===== src/rtl/xor_share_if.sv =====
// xor_share_if: request/response bundle between four requesters and xor_share_arbiter
// Signals:
//   req     [3:0]     level request, bit i = requester i
//   a, b    [4*W-1:0] packed operands, requester i at [i*W +: W]
//   ack     [3:0]     one-hot one-cycle completion pulse
//   y       [W-1:0]   registered XOR result, valid while ack is nonzero
//   busy              arbiter FSM not idle
//   gnt_id  [1:0]     current/last granted requester
//   err_cnt [7:0]     saturating self-check mismatch count
// Modports: master = requester side, slave = arbiter side.
interface xor_share_if #(parameter int W = 4);
  logic [3:0] req;
  logic [4*W-1:0] a, b;
  logic [3:0] ack;
  logic [W-1:0] y;
  logic busy;
  logic [1:0] gnt_id;
  logic [7:0] err_cnt;
  modport master (output req, a, b, input ack, y, busy, gnt_id, err_cnt);
  modport slave (input req, a, b, output ack, y, busy, gnt_id, err_cnt);
endinterface


===== src/rtl/xor_share_arbiter.sv =====
// xor_share_arbiter: round-robin time-sharing of one gate-level XOR unit between four requesters
// Ports:
//   clk    system clock, rising edge
//   rst_n  asynchronous active-low reset
//   bus    xor_share_if.slave (req/a/b in; ack/y/busy/gnt_id/err_cnt out)
// Optional feature: define XOR_SHARE_SELFCHECK_EN to compare the gate network against
// a behavioural XOR at every CALC edge; otherwise err_cnt is tied to 0.
module xor_share_arbiter #(parameter int W = 4) (
  input logic clk,
  input logic rst_n,
  xor_share_if.slave bus
);
  typedef enum logic [1:0] {IDLE, CALC, RESP} state_t;
  state_t state_q, state_d;
  logic [1:0] ptr_q, ptr_d, gnt_q, gnt_d, win, idx;
  logic [W-1:0] op_a_q, op_a_d, op_b_q, op_b_d, y_q, y_d, gx;
  logic [W-1:0] g_or, g_and, g_nand;
  logic [3:0] ack_q, ack_d, elig;
  logic served_q, served_d, found;
  // Shared unit: y = (a | b) & ~(a & b), built from primitives
  for (genvar i = 0; i < W; i++) begin : g_xor
    or  u_or  (g_or[i], op_a_q[i], op_b_q[i]);
    and u_and (g_and[i], op_a_q[i], op_b_q[i]);
    not u_not (g_nand[i], g_and[i]);
    and u_out (gx[i], g_or[i], g_nand[i]);
  end
  // Last winner is masked for the single IDLE cycle following RESP
  always_comb begin
    elig = bus.req & ~(served_q ? (4'b0001 << gnt_q) : 4'b0000);
    found = 1'b0;
    win = ptr_q;
    idx = ptr_q;
    for (int k = 0; k < 4; k++) begin
      idx = ptr_q + 2'(k);
      if (!found && elig[idx]) begin
        found = 1'b1;
        win = idx;
      end
    end
  end
  always_comb begin
    state_d = state_q;
    ptr_d = ptr_q;
    gnt_d = gnt_q;
    op_a_d = op_a_q;
    op_b_d = op_b_q;
    y_d = y_q;
    ack_d = ack_q;
    served_d = state_q == RESP;
    case (state_q)
      IDLE: if (found) begin
        state_d = CALC;
        gnt_d = win;
        ptr_d = win + 2'd1;
        op_a_d = bus.a[win*W +: W];
        op_b_d = bus.b[win*W +: W];
      end
      CALC: begin
        state_d = RESP;
        y_d = gx;
        ack_d = 4'b0001 << gnt_q;
      end
      RESP: begin
        state_d = IDLE;
        ack_d = 4'b0000;
      end
      default: state_d = IDLE;
    endcase
  end
  always_ff @(posedge clk or negedge rst_n)
    if (!rst_n) begin
      state_q <= IDLE;
      ptr_q <= 2'd0;
      gnt_q <= 2'd0;
      op_a_q <= '0;
      op_b_q <= '0;
      y_q <= '0;
      ack_q <= 4'b0000;
      served_q <= 1'b0;
    end else begin
      state_q <= state_d;
      ptr_q <= ptr_d;
      gnt_q <= gnt_d;
      op_a_q <= op_a_d;
      op_b_q <= op_b_d;
      y_q <= y_d;
      ack_q <= ack_d;
      served_q <= served_d;
    end
`ifdef XOR_SHARE_SELFCHECK_EN
  logic [7:0] err_q, err_d;
  always_comb err_d = (state_q == CALC && gx != (op_a_q ^ op_b_q) && err_q != 8'hff) ? err_q + 8'd1 : err_q;
  always_ff @(posedge clk or negedge rst_n)
    if (!rst_n) err_q <= 8'd0;
    else err_q <= err_d;
  assign bus.err_cnt = err_q;
`else
  assign bus.err_cnt = 8'd0;
`endif
  assign bus.ack = ack_q;
  assign bus.y = y_q;
  assign bus.busy = state_q != IDLE;
  assign bus.gnt_id = gnt_q;
endmodule

===== src/flat_wrapper.sv =====
// flat-port wrapper written by rule: the top's interface ports become plain ports
module xor_share_arbiter_flat 
#(parameter int W = 4)
  (clk, rst_n, bus_req, bus_a, bus_b, bus_ack, bus_y, bus_busy, bus_gnt_id, bus_err_cnt);
  xor_share_if #(.W(W)) bus_i ();
  input logic clk;
  input logic rst_n;
  input wire logic [$bits(bus_i.req)-1:0] bus_req;
  input wire logic [$bits(bus_i.a)-1:0] bus_a;
  input wire logic [$bits(bus_i.b)-1:0] bus_b;
  output wire logic [$bits(bus_i.ack)-1:0] bus_ack;
  output wire logic [$bits(bus_i.y)-1:0] bus_y;
  output wire logic [$bits(bus_i.busy)-1:0] bus_busy;
  output wire logic [$bits(bus_i.gnt_id)-1:0] bus_gnt_id;
  output wire logic [$bits(bus_i.err_cnt)-1:0] bus_err_cnt;
  assign bus_i.req = bus_req;
  assign bus_i.a = bus_a;
  assign bus_i.b = bus_b;
  assign bus_ack = bus_i.ack;
  assign bus_y = bus_i.y;
  assign bus_busy = bus_i.busy;
  assign bus_gnt_id = bus_i.gnt_id;
  assign bus_err_cnt = bus_i.err_cnt;
  xor_share_arbiter #(.W(W)) u_core (.clk(clk), .rst_n(rst_n), .bus(bus_i));
endmodule

===== config.mk =====
export PLATFORM = asap7
export DESIGN_NAME = xor_share_arbiter_flat
export DESIGN_NICKNAME = d
export VERILOG_FILES = /design/src/rtl/xor_share_if.sv /design/src/rtl/xor_share_arbiter.sv /design/src/flat_wrapper.sv
export SDC_FILE = /design/constraint.sdc
export NUM_CORES = 1
export LEC_CHECK = 0
export CORE_UTILIZATION = 55
export CORNER = TC
export CTS_CLUSTER_DIAMETER = 5
export DETAILED_ROUTE_END_ITERATION = 8
export DONT_BUFFER_PORTS = 1
export HOLD_SLACK_MARGIN = 8.0
export PLACE_DENSITY_LB_ADDON = 0.15
export SYNTH_ARGS = -nofsm -noshare
export SYNTH_HDL_FRONTEND = slang
export SYNTH_SLANG_ARGS = --single-unit

===== constraint.sdc =====
# times in ps, capacitances in fF
create_clock -name clk -period 590 [get_ports clk]
set_input_delay 118 -clock clk [delete_from_list [all_inputs] [get_ports clk]]
set_output_delay 118 -clock clk [all_outputs]
set_load 0.5 [all_outputs]

==> flow_summary.toml, run 1 <==
[synth]
ys_types = 30
synthSimpleGateAreaFrac_pct = 16.87
synth_area_um2 = 24.80
yosys-top-cells-area = "DFFASRHQNx1 35%, AO221x1 11%, AND2x2 7.1%"
syn-instance-count = 190
synth_top_cell_by_area = "DFFASRHQNx1"
synth_compound_area_share_pct = 32.16
synth-xor-area-share_pct = 3.939
yosysSeqAreaShare_pct = 35.16
synth_comb_area_leader = "compound AO/OA/AOI/OAI gates"
ys_warn_count = 1
synthAdderAreaFrac_pct = 0
synth_ff_type = "DFFASRHQNx1"
synthTopCellsByCount = "27 x INVx1, 23 x DFFASRHQNx1, 20 x AND2x2"
synth.top_cell.area_share_pct = 35.16
yosysMostFrequentCell = "INVx1"
syn_area_per_cell_um2 = 0.1305
ys_seq_elements = 23
synth-async-reset-ratio_pct = 100.0

[drt]
post-route-drc-count = 0
wl_per_cell_um = 1.779
dr.pass1.iters = 4
ant_nets = 0
via_count = 1728
drt-m2-wl_um = 149
routed_wl_um = 450
wl_m4_um = 65
initialDrtViolationCount = 81
routed_via_density = 6.830
top_layer = "M5"
wl_m3_um = 206

[finish]
layout.nets = 244
area_delta_synth_final_pct = 5.936
fill_cells = 254
num_antenna_cells = 0
drive_gt1_share_pct = 29.76

[floorplan]
initial_core_util_pct = 57.62
die_w_um = 8.715
io_pins = 57
core_region_area_um2 = 43.04
dieArea_um2 = 75.95
die_height_um = 8.715
rows = 24

[setup_path]
cp.arrival_ps = 451
cp-start-kind = "flop"
required_ps = 621
crit_type = "reg -> reg"
cp_max_fo = 12
cp-end-kind = "flop"

[clock_tree]
clkLatencyLatePin_ps = 48
cts_tree = "done"
cts.clk_slew.worst_paths_ps = 39
cts_root_buf = "BUFx2"
cts-resized-gates = 0
cts_setup_buffers = 0
postCtsHoldBufs = 0
cts.sinks = 23
cts.path.max_buffers = 2
htree_num_levels = 1
cts_buffers = 3

[global_routing]
grt.total_usage_pct = 7.364
grt_max_degree = 24
grt_pass1_vias = 1590
grt_pass1_wl_um = 746
grt_overflow = 0

[power]
p_leak_nw = 15.33
power_density_mw_per_mm2 = 12550
irDropWorstVdd_v = 0.002411
finalPower_mw = 0.3297

[timing]
max-slew-margin-rel_pct = 69.50
hold_slack_ps = 39.43
slew_viol_final = 0
setup_violations = 0
rsz0062_at_grt = "no"
period_share_pct = 71.17
max_freq_mhz = 2382
hold_viol_final = 0
tightest_slew_ps = 97.61
skew_ps = 4.595
layout_min_cycle_time_ps = 419.9
final.setup.tns_ps = 0
layout_setup_ws_ps = 170.1

[status]
outcome = "finished clean"

[placed_design]
dpl_worst_slack_ps = 180.4
place_congestion = 0.5350
io_buffers = 0
hpwl_um = 369.6

[run]
cap_viol_max_count = 0

[min_path]
min_path_type = "in -> async"
==> sequential cells by signal, indices dropped and copies added (netlist names) <==
register / cells
u_core.op_b_q: 4
u_core.bus.y: 4
u_core.bus.gnt_id: 2
u_core.state_q: 2
u_core.op_a_q: 4
u_core.ptr_q: 2
u_core.served_q: 1
u_core.bus.ack: 4
==> cell type report <==
| type | instances | area (um2) | share of cell area, % |
|---|---|---|---|
| clock buffers | 4 | 0.4228 | 1.609 |
| tie cells | 31 | 1.356 | 5.161 |
| inverters | 28 | 1.239 | 4.717 |
| well taps | 48 | 1.400 | 5.327 |
| flip-flops and latches | 23 | 8.719 | 33.19 |
| multi-input cells | 119 | 13.14 | 50.00 |
==> layout by cell type (no fill, tap or decap) <==
master / synthesis / final
AO32x1: 2 / 2
AO221x1: 18 / 18
OA31x2: 1 / 1
INVx2: 1 / 1
OA21x2: 12 / 12
AND2x2: 20 / 20
AND4x1: 1 / 1
BUFx2: 13 / 3
OR3x1: 1 / 1
BUFx10: 0 / 1
AOI21x1: 3 / 3
OAI21x1: 5 / 5
INVx1: 27 / 27
OR4x1: 2 / 2
OR2x6: 1 / 1
AO21x1: 12 / 12
AND3x1: 1 / 1
XOR2x1: 1 / 1
TIEHIx1: 1 / 23
DFFASRHQNx1: 23 / 23
OR2x2: 1 / 1
NAND2x1: 7 / 7
OR3x2: 2 / 2
TIELOx1: 1 / 8
NOR2x1: 10 / 10
OA211x2: 13 / 13
XOR2x2: 5 / 5
AO222x2: 1 / 1
==> cell families after synthesis <==
kind of cell,after synthesis
AO/OA/AOI/OAI,67
flip-flops,23
AND/OR/NAND/NOR,46
other,2
buffers and inverters,46
XOR/XNOR,6
==> routing by layer <==
metal / track usage, % / up-vias
M6: 0 / 0
M4: 3.378 / 28
M5: 3.086 / 0
M2: 15.89 / 908
M1: - / 652
M7: 0 / -
M3: 13.85 / 140
==> worst max-delay path, stage by stage (launching register included) <==
cell and delay (ps):
DFFASRHQNx1 100, XOR2x1 43, OR3x2 50, AO21x1 29
OAI21x1 30, INVx1 45, NAND2x1 46, AO221x1 30
OA211x2 27
==> worst paths after layout <==
path / slack [ps] / startpoint / end / cells after the start
min in group clk: 77 / u_core.bus.ack[1] / u_core.bus.ack[1] / 2
max in group asynchronous: 533 / rst_n / u_core.op_a_q[2] / 0
worst max-delay path: 170 / u_core.ptr_q[0] / u_core.op_a_q[0] / 8
worst max register to register: 170 / u_core.ptr_q[0] / u_core.op_a_q[0] / 8
worst min register to register: 77 / u_core.bus.ack[1] / u_core.bus.ack[1] / 2
worst min-delay path: 39 / rst_n / u_core.state_q[0] / 0
==> power by group <==
part           leakage (nW)  internal [mW]  switching, mW
Clock                 0.512         0.0124         0.0135
Sequential             4.14         0.0831         0.0297
Combinational          10.7          0.103         0.0882
==> stage by stage <==
stage | std cells | instance area (um2) | utilization [%]
CTS | 253 | 26.27 | 61.04
global placement | 249 | 25.85 | 60.06
global route | 253 | 26.27 | 61.04
detailed placement | 249 | 25.85 | 60.06
finish | 253 | 26.27 | 61.04
floorplan | 219 | 26.07 | -
Note: power is estimated with default switching activity, not from simulation.
==> run 2: changes to the inputs <==
--- a/config.mk
+++ b/config.mk
@@ -5,6 +5,7 @@
 export SDC_FILE = /design/constraint.sdc
 export NUM_CORES = 1
 export LEC_CHECK = 0
+export ABC_AREA = 1
 export CORE_UTILIZATION = 55
 export CORNER = TC
 export CTS_CLUSTER_DIAMETER = 5
==> constraint.sdc (replaced) <==
# times in ps, capacitances in fF
create_clock -name clk -period 405 [get_ports clk]
set_input_delay 81 -clock clk [delete_from_list [all_inputs] [get_ports clk]]
set_output_delay 81 -clock clk [all_outputs]
set_load 0.5 [all_outputs]
==> run 2 against run 1 <==
Non-clock buffer count up 22. Synthesized cell count grew 31%. Sequential share of layout area shrank 9.2 points. Count of clock-buffer cells in the layout unchanged. Cell area up 38%. Cell count is 33% higher. Utilization grew 1.2 points. Critical path depth rose by 6. Critical path type unchanged. Sequential cell count is the same.
==> flow_summary.toml, run 2 <==
[floorplan]
dieArea_um2 = 95.69
initial_core_util_pct = 57.07
rows = 28
die_w_um = 9.782
io_pins = 57
die_height_um = 9.782
core_region_area_um2 = 58.38

[synth]
synth.top_cell.area_share_pct = 26.17
synthTopCellsByCount = "47 x OAI21x1, 29 x NAND2x1, 23 x DFFASRHQNx1"
ys_seq_elements = 23
ys_types = 27
synth_top_cell_by_area = "DFFASRHQNx1"
yosysSeqAreaShare_pct = 26.17
ys_warn_count = 1
yosysMostFrequentCell = "OAI21x1"
synth-async-reset-ratio_pct = 100.0
yosys-top-cells-area = "DFFASRHQNx1 26%, OAI21x1 16%, NAND3x1 9.6%"
syn-instance-count = 249
synth_ff_type = "DFFASRHQNx1"
syn_area_per_cell_um2 = 0.1338
synth_area_um2 = 33.32

[clock_tree]
cts.sinks = 23
clkLatencyLatePin_ps = 48
htree_num_levels = 1
cts_root_buf = "BUFx2"
cts.clk_slew.worst_paths_ps = 39
cts_tree = "done"
cts_buffers = 3
cts.path.max_buffers = 2

[timing]
max-slew-margin-rel_pct = 70.24
hold_viol_final = 0
layout_setup_ws_ps = 19.71
slew_viol_final = 0
period_share_pct = 95.13
final.setup.tns_ps = 0
skew_ps = 5.236
setup_violations = 0
max_freq_mhz = 2595
hold_slack_ps = 38.50
tightest_slew_ps = 95.24
rsz0062_at_grt = "no"
layout_min_cycle_time_ps = 385.3

[finish]
final_cell_mix = "47 x OAI21x1, 29 x NAND2x1, 23 x DFFASRHQNx1, 23 x TIEHIx1, 21 x NOR2x1"
final_common_cell = "OAI21x1"
area_delta_synth_final_pct = 9.016
num_antenna_cells = 0
fin_util_pct = 62.21
drive_gt1_share_pct = 20.28
fill_cells = 353
layout.nets = 320

[setup_path]
cp_max_fo = 9
crit_path_max_incr_delay_ps = 74
crit_buf_inv = 2
cp.arrival_ps = 416
cp_top_family = "simple AND/OR/NAND/NOR gates"
required_ps = 436
cp-start-kind = "flop"
crit_type = "reg -> reg"
worstPathCellList = "BUFx6f, NAND2x1, OAI21x1, NAND2x1, AOI21x1, NOR2x2, NOR2x2, NAND2x1, NOR2x1, AOI21x1, OAI21x1, INVx2, NOR2x1, OAI21x1"
crit_slowest_cell = "DFFASRHQNx1"
cp-end-kind = "flop"

[global_routing]
grt_pass1_wl_um = 902
grt.total_usage_pct = 7.079
grt_max_degree = 24
grt_pass1_vias = 1964
grt_overflow = 0

[min_path]
min_path_type = "in -> async"

[placed_design]
place_congestion = 0.5309
dpl_worst_slack_ps = 7.952
hpwl_um = 432.6
io_buffers = 0

[drt]
ant_nets = 0
routed_wl_um = 542
initialDrtViolationCount = 23
via_count = 2101
post-route-drc-count = 0
routed_via_density = 6.234
wl_per_cell_um = 1.608
dr.pass1.iters = 2

[run]
cap_viol_max_count = 0

[status]
outcome = "finished clean"
==> run 2: cell types whose count changed after synthesis, moves of 10 or more <==
cell and change:
OAI21x1 +42, NAND2x1 +22, NAND3x1 +20, AND2x2 -18
AO221x1 -18, AOI21x1 +15, OA211x2 -13, OA21x2 -12
NOR2x1 +11, INVx1 -10
==> run 2: cells by family (layout without fill, tap and decap cells) <==
kind of cell	Yosys count	in the layout	share of synthesized area, %
AO/OA/AOI/OAI	77	77	26.26
XOR/XNOR	6	6	2.932
buffers and inverters	46	49	11.33
flip-flops	23	23	26.17
other	2	31	0.2626
AND/OR/NAND/NOR	95	95	33.04
==> run 2: worst register-to-register path, stage by stage (launching register included) <==
cell and delay [ps]:
DFFASRHQNx1 74, BUFx6f 31, NAND2x1 21, OAI21x1 15
NAND2x1 19, AOI21x1 21, NOR2x2 25, NOR2x2 22
NAND2x1 21, NOR2x1 16, AOI21x1 18, OAI21x1 16
INVx2 30, NOR2x1 24, OAI21x1 16
==> run 2: cell type report <==
type | count | area, um2 | area share (%)
tie | 31 | 1.356 | 3.733
sequential | 23 | 8.719 | 24.01
timing repair buffer | 22 | 2.260 | 6.222
multi-input combinational | 178 | 20.73 | 57.09
clock buffer | 4 | 0.4228 | 1.164
tap | 56 | 1.633 | 4.496
inverter | 23 | 1.196 | 3.292
==> run 2: path summary, 6_finish.rpt <==
kind	start	end	slack (ps)	depth (start not counted)
worst max-delay path	u_core.bus.gnt_id[1]	u_core.op_b_q[3]	20	14
worst min-delay path	rst_n	u_core.bus.y[1]	39	1
worst max register to register	u_core.bus.gnt_id[1]	u_core.op_b_q[3]	20	14
worst min register to register	u_core.bus.ack[3]	u_core.bus.ack[3]	67	2
max in group asynchronous	rst_n	u_core.bus.ack[1]	340	1
min in group clk	bus_b[10]	u_core.op_b_q[2]	43	4
==> run 2: per-stage QoR <==
stage	instances	area (um2)
finish	337	36.32
global route	337	36.32
CTS	324	35.01
detailed placement	319	34.51
global placement	319	34.51
floorplan	278	34.58
==> run 2: routing by layer <==
metal  global-route usage [%]  wire length [um]
M3                      11.85               232
M4                      2.220                44
M6                          0                 0
M7                          0                 0
M2                      17.60               230
M5                      3.362                34
==> run 2: what timing repair did <==
action                                 in CTS  in global routing
setup buffers                               0                 13
setup endpoints to repair                   0                 11
gates resized for setup                     0                  0
endpoints found under the hold margin      23                  0
hold buffers                                1                  0
Power of run 2 is not shown: default switching activity piles up to over one toggle a cycle in this logic, so the estimate is an artifact.
==> run 3: changes to the inputs <==
==> constraint.sdc (replaced) <==
# times in ps, capacitances in fF
create_clock -name clk -period 405 [get_ports clk]
set_input_delay 81 -clock clk [delete_from_list [all_inputs] [get_ports clk]]
set_output_delay 81 -clock clk [all_outputs]
set_load 1 [all_outputs]
==> run 3 against run 2 <==
Setup slack improved by 0.46 ps. Fmax is 0.12% higher. Critical path depth did not move. Cell area decreased by 2.0%. Worst hold slack better by 1.2 ps. Count of clock-buffer cells in the layout unchanged. Sequential share of layout area increased by 0.50 points. Critical path type unchanged.
==> flow_summary.toml, run 3 (synthesized netlist as in run 2, its figures left out) <==
[timing]
max_freq_mhz = 2599
period_share_pct = 95.02
final.setup.tns_ps = 0
rsz0062_at_grt = "no"
setup_violations = 0
max-slew-margin-rel_pct = 70.28
slew_viol_final = 0
layout_min_cycle_time_ps = 384.8
tightest_slew_ps = 95.10
hold_viol_final = 0
skew_ps = 3.938

[drt]
post-route-drc-count = 0
routed_wl_um = 531
routed_via_density = 6.318
via_count = 2085
initialDrtViolationCount = 19
dr.pass1.iters = 4
wl_per_cell_um = 1.609
ant_nets = 0

[setup_path]
cp-start-kind = "flop"
required_ps = 435
cp.arrival_ps = 414
cp-end-kind = "flop"
crit-reg2reg-launch = "u_core.bus.gnt_id[0]"
r2r_cells = 14
rrSetupSlack_ps = 20
crit_type = "reg -> reg"
rr_endpoint = "u_core.op_b_q[3]"
cp_max_fo = 9

[finish]
drive_gt1_share_pct = 18.25
final_common_cell = "OAI21x1"
area_delta_synth_final_pct = 6.784
final_cell_mix = "47 x OAI21x1, 29 x NAND2x1, 23 x DFFASRHQNx1, 23 x TIEHIx1, 21 x NOR2x1"
layout.nets = 313
num_antenna_cells = 0

[clock_tree]
clkLatencyLatePin_ps = 47
htree_num_levels = 1
cts_tree = "done"
cts.sinks = 23
cts_buffers = 3
cts.path.max_buffers = 2
cts.clk_slew.worst_paths_ps = 36
cts-resized-gates = 0
cts_root_buf = "BUFx2"

[floorplan]
core_region_area_um2 = 58.38
die_height_um = 9.782
initial_core_util_pct = 57.07
io_pins = 57
die_w_um = 9.782
rows = 28
dieArea_um2 = 95.69

[run]
cap_viol_max_count = 0

[min_path]
min_path_type = "in -> async"

[global_routing]
grt_max_degree = 24
grt_pass1_vias = 1949
grt_overflow = 0
grt.total_usage_pct = 7.098
grt_pass1_wl_um = 902

[status]
outcome = "finished clean"

[placed_design]
place_congestion = 0.5315
io_buffers = 0
hpwl_um = 434.7
run 3: cell count changes in the layout (fill, tap and decap cells not counted):
cell and change:
BUFx10 -1, BUFx2 +1, BUFx3 -7
run 3: how the worst max path moves through the flow:
stage | endpoint | slack [ps] | from | cells after the start
after floorplan | u_core.op_a_q[0] | 46 | u_core.ptr_q[1] | 13
final | u_core.op_b_q[3] | 20 | u_core.bus.gnt_id[0] | 14
after global routing | u_core.op_a_q[3] | 2 | u_core.bus.gnt_id[0] | 14
after global placement | u_core.ptr_q[1] | 9 | u_core.ptr_q[0] | 11
after detailed placement | u_core.ptr_q[1] | 7 | u_core.ptr_q[0] | 11
after CTS | u_core.ptr_q[1] | 6 | u_core.bus.gnt_id[0] | 13
run 3: metal layers:
metal | part of all wire [%] | vias up | routed length [um] | global-route usage, %
M2 | 42 | 1126 | 222 | 17.62
M4 | 8.5 | 30 | 45 | 2.388
M3 | 44 | 104 | 231 | 11.94
M5 | 6.0 | 0 | 32 | 3.188
M1 | - | 825 | - | -
M6 | 0 | 0 | 0 | 0
M7 | 0 | - | 0 | 0
run 3: critical path, stage by stage, from the launching register on:
cell         delay [ps]
DFFASRHQNx1          69
BUFx3                36
NAND2x1              18
OAI21x1              15
NAND2x1              19
AOI21x1              21
NOR2x2               25
NOR2x2               21
NAND2x1              21
NOR2x1               16
AOI21x1              18
OAI21x1              15
INVx2                29
NOR2x1               23
OAI21x1              16
run 3: through the flow:
stage	area, um2	instances	setup WS [ps]	hold WS [ps]	util (%)
floorplan	34.58	278	46.43	59.84	-
detailed placement	34.51	319	6.909	60.23	59.12
global route	35.58	330	2.098	40.03	60.94
finish	35.58	330	20.17	39.70	60.94
CTS	34.88	324	5.661	40.14	59.74
global placement	34.51	319	9.007	60.20	59.12
run 3: repair_timing:
item                                   CTS  global route
endpoints found under the hold margin   23             0
setup buffers                            0             6
hold buffers                             1             0
setup endpoints to repair                0            11
run 3: area by class of cell:
class	instances	area, um2
multi-input combinational	178	20.73
clock buffer	4	0.2916
fill	354	22.80
tap	56	1.633
tie	31	1.356
inverter	23	1.196
timing repair buffer	15	1.648
sequential	23	8.719
Power of run 3 is left out for the same reason.
